### config.mk
export PLATFORM = ihp-sg13g2
export DESIGN_NAME = hazard_unit
export DESIGN_NICKNAME = d
export VERILOG_FILES = /design/src/rtl/hazard_unit.sv
export SDC_FILE = /design/constraint.sdc
export NUM_CORES = 1
export LEC_CHECK = 0
export BUFFER_PORTS_ARGS = -buffer_cell sg13g2_buf_2
export CELL_PAD_IN_SITES_DETAIL_PLACEMENT = 2
export CELL_PAD_IN_SITES_GLOBAL_PLACEMENT = 2
export CORE_MARGIN = 18
export CORE_UTILIZATION = 31
export CTS_CLUSTER_DIAMETER = 40
export DETAILED_ROUTE_END_ITERATION = 7
export PLACE_DENSITY = 0.75
export SLEW_MARGIN = 20
export SYNTH_ARGS = -nofsm -noshare
export SYNTH_HDL_FRONTEND = slang
export SYNTH_SLANG_ARGS = --single-unit
### constraint.sdc
create_clock -name clk -period 1.5 [get_ports clk]
set_clock_uncertainty 0.15 [all_clocks]
set_input_delay 0.3 -clock clk [delete_from_list [all_inputs] [get_ports clk]]
set_output_delay 0.3 -clock clk [all_outputs]
set_load 0.02 [all_outputs]
### src/rtl/hazard_unit.sv
// hazard_unit: load-use hazard detector with saturating stall-cycle counter
package opcodes_pkg;
  typedef enum logic [5:0] {
    LUI, AUIPC, JAL, JALR,
    BEQ, BNE, BLT, BGE, BLTU, BGEU,
    LB, LH, LW, LBU, LHU,
    SB, SH, SW,
    ADDI, SLTI, SLTIU, XORI, ORI, ANDI, SLLI, SRLI, SRAI,
    ADD, SUB, SLL, SLT, SLTU, XOR, SRL, SRA, OR, AND,
    OP_INVALID = 6'h3f
  } opcode_out_t;
endpackage

module hazard_unit
  import opcodes_pkg::*;
#(
  parameter int CNT_WIDTH = 32
) (
  input  logic                 clk,
  input  logic                 rst_n,
  input  opcode_out_t          opcode_in,
  input  logic [4:0]           id_reg1_idx,
  input  logic [4:0]           id_reg2_idx,
  input  logic [4:0]           ex_reg_wr_idx,
  input  logic                 ex_do_mem_read_en,
  output logic                 hazardFEEnable,
  output logic                 hazardIDEXClear,
  output logic [CNT_WIDTH-1:0] stall_count
);
  logic uses_rs1, uses_rs2, hazard;
  // decode which source registers the ID instruction actually reads
  always_comb begin
    uses_rs1 = 1'b0;
    uses_rs2 = 1'b0;
    case (opcode_in)
      ADD, SUB, AND, OR, XOR, SLL, SRL, SRA, SLT, SLTU,
      BEQ, BNE, BLT, BGE, BLTU, BGEU, SB, SH, SW: begin
        uses_rs1 = 1'b1;
        uses_rs2 = 1'b1;
      end
      JALR, LB, LH, LW, LBU, LHU,
      ADDI, SLTI, SLTIU, XORI, ORI, ANDI, SLLI, SRLI, SRAI: uses_rs1 = 1'b1;
      default: ;
    endcase
  end
  assign hazard = ex_do_mem_read_en && (ex_reg_wr_idx != 5'd0) &&
                  ((uses_rs1 && id_reg1_idx == ex_reg_wr_idx) ||
                   (uses_rs2 && id_reg2_idx == ex_reg_wr_idx));
  assign hazardIDEXClear = hazard;
  assign hazardFEEnable  = !hazard;
  // count stall cycles, holding at all-ones instead of wrapping
  always_ff @(posedge clk or negedge rst_n)
    if (!rst_n) stall_count <= '0;
    else if (hazard && !(&stall_count)) stall_count <= stall_count + 1'b1;
endmodule

# ---- After elaboration in Yosys (flattened, before gate mapping)
# Index checks and enable logic that the tools add are counted.
dict set report totals {
  ff_bits 32
  in_bits 24
  output_inout_bits 34
  elab_cells 52
}
dict set report classes {
  addsub 1
  n_eq_ne 36
  muxes 2
  reduce_logical 12
}
# cell n
set ops {}
lappend ops {{6-bit by 5-bit == test with 1-bit output, second input constant} 16}
lappend ops {{6-bit by 4-bit == test with 1-bit output, second input constant} 8}
lappend ops {{34-bit OR reduction} 1}
lappend ops {{32-bit by 1-bit adder with 32-bit output, second input constant} 1}
lappend ops {{32-bit AND reduction} 1}
lappend ops {{6-bit == test, second input constant} 5}
lappend ops {{6-bit by 3-bit == test with 1-bit output, second input constant} 4}
lappend ops {{19-bit OR reduction} 1}
lappend ops {{5-bit == test} 2}
lappend ops {{6-bit by 2-bit == test with 1-bit output, second input constant} 1}
lappend ops {{1-bit logical AND} 5}
lappend ops {{5-bit nonzero test} 1}
lappend ops {{1-bit zero test} 2}
lappend ops {{1-bit two-way mux} 2}
lappend ops {{1-bit logical OR} 1}

# ---- Longest topological paths before layout
# Gate-level depths: netlist of run 1.
dict set report logic_depth {
  depth_word 7
  depth_mapped 9
  mapped_depth_nobuf 6
}

# ---- Least setup slack after synthesis of run 1
# No wires, ideal clock.
dict set report synth_timing {
  path_type {in2out}
  from {input ex_reg_wr_idx[1]}
  to {output hazardFEEnable}
  arrival_ns 1.145
  required_ns 1.050
  path_slack_ns -0.095
  stages 7
  n_path_buf 2
  path_cell_list {xor2_1 > nor3_1 > nand4_1 > a221oi_1 > buf_2 > buf_2 > inv_1}
}
dict set report synth_between {
  elab_chain_len 5
  word_cells_on_any_way 9
}
# element line
set synth_lines {}
lappend synth_lines {{start: declaration} 24} ;# input logic [4:0] ex_reg_wr_idx,
lappend synth_lines {{5-bit == test, on equally long branches} {47, 48}}
lappend synth_lines {{1-bit logical AND, on equally long branches} {47, 48}}
lappend synth_lines {{1-bit logical OR} 47} ;# ((uses_rs1 && id_reg1_idx == ex_reg_wr_idx) ||
lappend synth_lines {{1-bit logical AND (*)} 46} ;# assign hazard = ex_do_mem_read_en && (ex_reg_wr_idx != 5'd0) &&
lappend synth_lines {{named net hazardIDEXClear} 27} ;# output logic hazardIDEXClear,
lappend synth_lines {{1-bit zero test (*)} 50} ;# assign hazardFEEnable = !hazard;
lappend synth_lines {{end: declaration} 26} ;# output logic hazardFEEnable,
# Mark *: on every way through the listed nets, which the timed path passes. The rest lies on a longest branch.

# ---- Worst setup path after layout of run 1
dict set report layout_timing {
  from {input id_reg1_idx[0]}
  to {output hazardIDEXClear}
}
dict set report layout_between {
  elab_chain_len 4
}
# element line
set layout_lines {}
lappend layout_lines {{start: declaration} 22} ;# input logic [4:0] id_reg1_idx,
lappend layout_lines {{5-bit == test} 47}
lappend layout_lines {{1-bit logical AND} 47}
lappend layout_lines {{1-bit logical OR} 47}
lappend layout_lines {{1-bit logical AND} 46}
lappend layout_lines {{end: declaration} 27}
# No other way between the ends.

==> results of run 1 <==
-- layer usage --
| metal | part of all wire, % | global-route usage, % | vias to the layer above | wire length, um |
|---|---|---|---|---|
| Metal2 | 63 | 17.71 | 827 | 5442 |
| Metal5 | 0 | 0 | - | 0 |
| Metal3 | 36 | 8.193 | 10 | 3147 |
| Metal4 | 0.69 | 0 | 0 | 60 |
| Metal1 | - | - | 914 | - |
-- worst reg2reg max path, delay by kind of cell, from the launching register on --
kind	cells	stage delay [ns]
XOR/XNOR	1	0.11
buffers and inverters	1	0.13
flip-flops	1	0.19
AND/OR/NAND/NOR	4	0.80
-- cells in the mapped netlist, types with 2 or more instances --
library cell and count:
and2_1 6, buf_4 2, xnor2_1 34, nand4_1 20, inv_1 5, nand2b_1 2
or4_1 2, nand3_1 16, buf_2 4, o21ai_1 4, nor4_1 2, or2_1 3
nor2_1 3, and4_1 2, nor3_1 9, a221oi_1 2, xor2_1 6, nand2_1 15
a21oi_1 3, dfrbpq_1 32, nand3b_1 2
-- cells by family after synthesis --
group                  count (synthesis)  synth area share (%)
AO/OA/AOI/OAI                         10                 3.244
flip-flops                            32                 48.32
XOR/XNOR                              40                 17.90
buffers and inverters                 12                 3.579
multiplexers                           1                0.5593
AND/OR/NAND/NOR                       87                 26.40
-- metrics by stage --
step | std cells | area [sq um] | util (%)
finish | 303 | 4658 | 46.57
global route | 303 | 4658 | 46.57
CTS | 296 | 4482 | 44.81
detailed placement | 278 | 4126 | 41.26
global placement | 278 | 4126 | 41.26
floorplan | 182 | 3286 | -
-- cell type report --
type | instances | area [sq um]
Multi-Input combinational cell | 138 | 1580
Clock buffer | 14 | 166.9
Timing Repair Buffer | 114 | 1301
Fill cell | 659 | 5343
Inverter | 5 | 29.03
Sequential cell | 32 | 1580
-- path summary, 6_finish.rpt --
| path | start | to | slack [ns] | cells past startpoint |
|---|---|---|---|---|
| max in group asynchronous | rst_n | stall_count[15]$_DFFE_PN0P_ | 0.78 | 2 |
| min in group clk | stall_count[24]$_DFFE_PN0P_ | stall_count[24]$_DFFE_PN0P_ | 0.15 | 1 |
| max | id_reg1_idx[0] | hazardIDEXClear | -0.15 | 8 |
| min reg2reg | stall_count[24]$_DFFE_PN0P_ | stall_count[24]$_DFFE_PN0P_ | 0.15 | 1 |
| max reg2reg | stall_count[15]$_DFFE_PN0P_ | stall_count[24]$_DFFE_PN0P_ | 0.01 | 6 |
| min | rst_n | stall_count[2]$_DFFE_PN0P_ | 0.12 | 1 |
-- timing repair --
action	in CTS	in global routing
resized for setup	9	17
hold buffers	0	0
pin swaps	5	10
setup endpoints to repair	27	34
setup buffers	4	7
hold endpoints to repair	0	0
-- power by group --
part / internal [W] / switching, W
combinational: 0.0000787 / 0.0000790
clock: 0.000256 / 0.000214
sequential: 0.00117 / 0.00000548
==> metrics.cfg, run 1 <==
[status]
status = finished with violations
violations = setup timing

[setup_path]
crit_family = buffers and inverters
cp_slowest_stage_delay_ns = 0.21
cp_max_fo = 4
startpoint_type = input port
crit_slowest_cell = a221oi_1
crit_chain = buf_8 > xor2_1 > nor3_2 > nand4_1 > a221oi_1 > buf_8 > buf_16 > buf_16
worstPathRequired_ns = 1.05
path_class = in2out
critPathArrivalTime_ns = 1.20
path_buf_inv = 4
end_kind = output port

[yosys]
syn_area_sq_um = 3244
syn-mean-instance-area_sq_um = 17.82
ys.warnings.count = 1
synthDistinctLibCells = 29
synth_top_area_cell = dfrbpq_1
synth.area.top_cells = dfrbpq_1 (48%), xnor2_1 (15%), nand4_1 (6.7%), nand3_1 (4.5%), nand2_1 (3.4%)
syn_inst = 182
ys.flop_type = dfrbpq_1
seq_area_frac_synth_pct = 48.32
synth_seq_cells = 32
syn_nets = 206
yosysTopAreaCellShare_pct = 48.32

[clocking]
numCtsBuffers = 9
clk_pin_slew_ns = 0.04
htreeDepth = 3
cts_tree = done
clockRootBuffer = buf_4
clk_latency_ns = 0.23
clockBufferDepth = 2
numClockSinks = 32

[sta]
max_freq_ghz = 0.6058
drv_fanout = 0
layout_min_cycle_time_ns = 1.651
slew_headroom_pct = 90.57
worst_slew_pin_slew_ns = 0.2366
final.setup.worst_slack_ns = -0.1506
rsz0062_at_grt = yes
setup_viol = 27
hold-worst-slack_ns = 0.1235
final.period_utilization_pct = 110.0
final_max_slew_viol_count = 0
finalHoldViolations = 0
fin_tns_setup_ns = -1.695

[placed_design]
place_ws_ns = -0.2041
dp.final_hpwl_um = 6523
io_buffers = 57
place.gp.congestion = 0.5015

[power]
p_total_w = 0.001809
leakage_nw = 357.7
power_per_cell_area_nw_per_um2 = 388.3
peakVddDrop_mv = 3.162

[grt]
antenna_found_initial = 0
gr-usage-all-layers_pct = 6.162
grt_max_degree = 9
grt_pass1_wl_um = 13100
overflow = 0
grt_pass1_vias = 1919

[run]
drv_cap = 0

[route]
wl_per_cell_um = 28.55
routed-via-count = 1751
drc = 0
viasPerCell = 5.779
detail-route-antenna-nets = 0
routed_wl_um = 8650
drtIter0Drc = 110
dr.pass1.iters = 4

[floorplanning]
fp.dieArea_sq_um = 19130
die_w_um = 138.3
die_y_um = 138.3
start_util_pct = 32.44
nWellTaps = 0
num_io_pins = 58
num_rows = 26
core_area_sq_um = 10000

[final_layout]
layout_commonest_cell = buf_2
area_growth_pct = 43.57
top_regs = stall_count x32
drive_gt1_share_pct = 31.68
layout_common_cells = buf_2 (53), buf_1 (49), xnor2_1 (34)
n_antenna_cell = 0
regMostFlops = stall_count
nNetsFinal = 324
largest_register_ffs = 32

[worst_hold_path]
hold_path.class = in2async

Power figures use the tool's default switching activity.
==> run 2: changes to the inputs <==
ABC_AREA = 1   (was not set)
CORE_UTILIZATION = 30   (was 31)
==> metrics.cfg, run 2 <==
[status]
status = finished with violations  ; unchanged
violations = setup timing  ; unchanged

[floorplanning]
num_rows = 28  ; was 26
core_area_sq_um = 11430  ; was 10000 sq um
die_w_um = 144.3  ; was 138.3 um
fp.dieArea_sq_um = 20810  ; was 19130 sq um
num_io_pins = 58  ; unchanged
die_y_um = 144.3  ; was 138.3 um
start_util_pct = 30.76  ; was 32.44%
nWellTaps = 0  ; unchanged

[sta]
final.setup.worst_slack_ns = -0.9294  ; was -0.1506 ns
slew_headroom_pct = 89.87  ; was 90.57%
max_freq_ghz = 0.4116  ; was 0.6058 GHz
final.period_utilization_pct = 162.0  ; was 110.0%
hold-worst-slack_ns = 0.08902  ; was 0.1235 ns
drv_fanout = 0  ; unchanged
rsz0062_at_grt = yes  ; unchanged
final_max_slew_viol_count = 0  ; unchanged
layout_min_cycle_time_ns = 2.429  ; was 1.651 ns
worst_slew_pin_slew_ns = 0.2539  ; was 0.2366 ns
finalHoldViolations = 0  ; unchanged
fin_tns_setup_ns = -28.54  ; was -1.695 ns
setup_viol = 34  ; was 27

[route]
drt-metal2-wl_um = 7850  ; was 5442 um
routed_wl_um = 13390  ; was 8650 um
routed-via-count = 2472  ; was 1751
wl_per_cell_um = 30.93  ; was 28.55 um
wl_metal4_um = 485  ; was 60 um
drc = 0  ; unchanged
viasPerCell = 5.709  ; was 5.779
detail-route-antenna-nets = 0  ; unchanged
drtIter0Drc = 158  ; was 110
metal3_length_um = 5024  ; was 3147 um
dr.pass1.iters = 4  ; unchanged

[clocking]
clockRootBuffer = buf_4  ; unchanged
clk_pin_slew_ns = 0.04  ; about the same
cts_tree = done  ; unchanged
clockBufferDepth = 2  ; unchanged
numClockSinks = 32  ; unchanged
postCtsHoldBufs = 0  ; unchanged
clk_latency_ns = 0.23  ; about the same
htreeDepth = 3  ; unchanged
numCtsBuffers = 9  ; unchanged

[power]
seqPwrFrac_pct = 61.4  ; was 65.3%
clock_power_share_pct = 26.8  ; was 26.0%
netSwitchingPower_w = 0.0003896  ; was 0.0002983 W
p_int_w = 0.001540  ; was 0.001510 W
p_total_w = 0.001930  ; was 0.001809 W
power_per_cell_area_nw_per_um2 = 334.6  ; was 388.3 nW/um^2
sw_frac_of_total_pct = 20.18  ; was 16.50%
leakage_nw = 383.3  ; was 357.7 nW
peakVddDrop_mv = 3.356  ; was 3.162 mV
power_frac_comb_pct = 11.9  ; was 8.7%

[final_layout]
regMostFlops = stall_count  ; unchanged
drive_gt1_share_pct = 35.10  ; was 31.68%
multiInputGateArea_sq_um = 1807  ; was 1580 sq um
area_growth_pct = 64.09  ; was 43.57%
top_regs = stall_count x32  ; unchanged
largest_register_ffs = 32  ; unchanged
n_antenna_cell = 0  ; unchanged
layout_common_cells = buf_1 (100), buf_2 (63), inv_1 (34)  ; was buf_2 (53), buf_1 (49), xnor2_1 (34)
layout_commonest_cell = buf_1  ; was buf_2
register_area_sq_um = 1573  ; was 1580 sq um
fillers = 766  ; was 659
nNetsFinal = 452  ; was 324

[yosys]
synth_top_area_cell = dfrbpq_1  ; unchanged
synth.area.top_cells = dfrbpq_1 (45%), nand2_1 (8.3%), o21ai_1 (8.0%), xnor2_1 (7.0%), a21oi_1 (6.5%)  ; was dfrbpq_1 (48%), xnor2_1 (15%), nand4_1 (6.7%), nand3_1 (4.5%), nand2_1 (3.4%)
yosysTopAreaCellShare_pct = 44.58  ; was 48.32%
synth_seq_cells = 32  ; unchanged
synthDistinctLibCells = 23  ; was 29
yosysMostFrequentCell = nand2_1  ; was xnor2_1
ys.warnings.count = 1  ; unchanged
synth_commonest_cells = nand2_1 (40), inv_1 (38), dfrbpq_1 (32)  ; was xnor2_1 (34), dfrbpq_1 (32), nand4_1 (20)
syn_inst = 243  ; was 182
syn_area_sq_um = 3516  ; was 3244 sq um
syn-mean-instance-area_sq_um = 14.47  ; was 17.82 sq um
ys.flop_type = dfrbpq_1  ; unchanged
seq_area_frac_synth_pct = 44.58  ; was 48.32%
syn_nets = 267  ; was 206

[setup_path]
startpoint_type = flop  ; was input port
r2r_cells = 18  ; was 6
crit_chain = nand3_1 > buf_4 > nor3_2 > nand4_1 > buf_2 > nor3_2 > nand4_1 > nor3_2 > nand3_1 > buf_1 > nor2b_2 > nand4_1 > nand2_2 > buf_2 > buf_8 > buf_8 > nand2_2 > o21ai_1  ; was buf_8 > xor2_1 > nor3_2 > nand4_1 > a221oi_1 > buf_8 > buf_16 > buf_16
cp_slowest_stage_delay_ns = 0.20  ; was 0.21 ns
path_class = reg2reg  ; was in2out
cp_max_fo = 4  ; unchanged
end_kind = flop  ; was output port
regToRegEndpoint = stall_count[12]$_DFFE_PN0P_  ; was stall_count[24]$_DFFE_PN0P_
ff2ff_setup_slack_ns = -0.93  ; was 0.01 ns
timing.rr.start = stall_count[0]$_DFFE_PN0P_  ; was stall_count[15]$_DFFE_PN0P_
worstPathRequired_ns = 1.44  ; was 1.05 ns
critPathArrivalTime_ns = 2.37  ; was 1.20 ns
crit_slowest_cell = nand4_1  ; was a221oi_1

[run]
drv_cap = 0  ; unchanged

[grt]
grt_pass1_wl_um = 18590  ; was 13100 um
overflow = 0  ; unchanged
grt_max_degree = 9  ; unchanged
gr-usage-all-layers_pct = 7.904  ; was 6.162%
antenna_found_initial = 0  ; unchanged
grt_pass1_vias = 2603  ; was 1919

[worst_hold_path]
hold_path.class = in2async  ; unchanged

[placed_design]
place_ws_ns = -0.5787  ; was -0.2041 ns
io_buffers = 57  ; unchanged
dp.final_hpwl_um = 7242  ; was 6523 um
place.gp.congestion = 0.5327  ; was 0.5015

-- run 2: changes by cell type after synthesis, moves of 4 or more --
cell and delta:
nand2_1 +25, a21oi_1 +22, nor2_1 +7, buf_8 +4, nor3_1 -5, nand4_1 -13, and2_1 -6, nand3_1 -5
o21ai_1 +27, inv_1 +33, xnor2_1 -17
-- run 2: worst max path at each step --
| stage | startpoint | endpoint | slack [ns] |
|---|---|---|---|
| final | stall_count[0]$_DFFE_PN0P_ | stall_count[12]$_DFFE_PN0P_ | -0.93 |
| after global routing | stall_count[0]$_DFFE_PN0P_ | stall_count[14]$_DFFE_PN0P_ | -1.10 |
| after CTS | stall_count[1]$_DFFE_PN0P_ | stall_count[29]$_DFFE_PN0P_ | -0.58 |
| after detailed placement | stall_count[1]$_DFFE_PN0P_ | stall_count[30]$_DFFE_PN0P_ | -0.58 |
| after global placement | stall_count[1]$_DFFE_PN0P_ | stall_count[2]$_DFFE_PN0P_ | -0.46 |
| after floorplan | stall_count[1]$_DFFE_PN0P_ | stall_count[5]$_DFFE_PN0P_ | -0.78 |
-- run 2: what timing repair did --
action	in CTS	in global routing
setup buffers	40	18
pin swaps	14	30
resized for setup	45	45
setup endpoints to repair	34	34
-- run 2: final cells by class --
class                   instances  area share [%]
repair buffers                180           34.12
multi-input cells             166           31.32
flip-flops and latches         32           27.26
inverters                      39           4.151
clock buffers                  16           3.145
-- run 2: metrics by stage --
step	util, %	instances	instance area (sq um)
2_1_floorplan	-	243	3549
3_3_place_gp	40.16	373	4590
3_5_place_dp	40.16	373	4590
4_1_cts	46.94	425	5365
5_1_grt	50.48	433	5770
6_report	50.48	433	5770
-- run 2: logic make-up (layout without fill, tap and decap cells) --
family                    Yosys count  count (layout)  synth area share, %
and+or+nand+nor                    83              83                20.28
AOI/OAI and AO/OA                  60              60                15.94
buffers and inverters              45             235                9.701
DFF                                32              32                44.58
xor gates and xnor gates           23              23                9.494
-- run 2: critical path, delay by kind of cell, from the launching register on --
family,cells,cell delay [ns]
flops,1,0.19
simple gates,11,1.34
buf+inv,6,0.57
compound gates,1,0.05
-- run 2: routing by layer --
layer	part of all wire (%)	vias to the layer above	GRT usage (%)
Metal5	0.25	-	0
Metal4	3.6	3	0.2858
Metal3	38	52	10.68
Metal1	-	1202	-
Metal2	59	1215	22.18
-- run 2: power by group through the flow --
| stage | Clock (W) | Sequential (W) | Combinational (W) |
|---|---|---|---|
| floorplan | 0 | 0.00122 | 0.0000609 |
| global placement | 0 | 0.00119 | 0.000184 |
| detailed placement | 0 | 0.00119 | 0.000192 |
| CTS | 0.000512 | 0.00118 | 0.000210 |
| global route | 0.000567 | 0.00119 | 0.000249 |
| finish | 0.000517 | 0.00118 | 0.000229 |
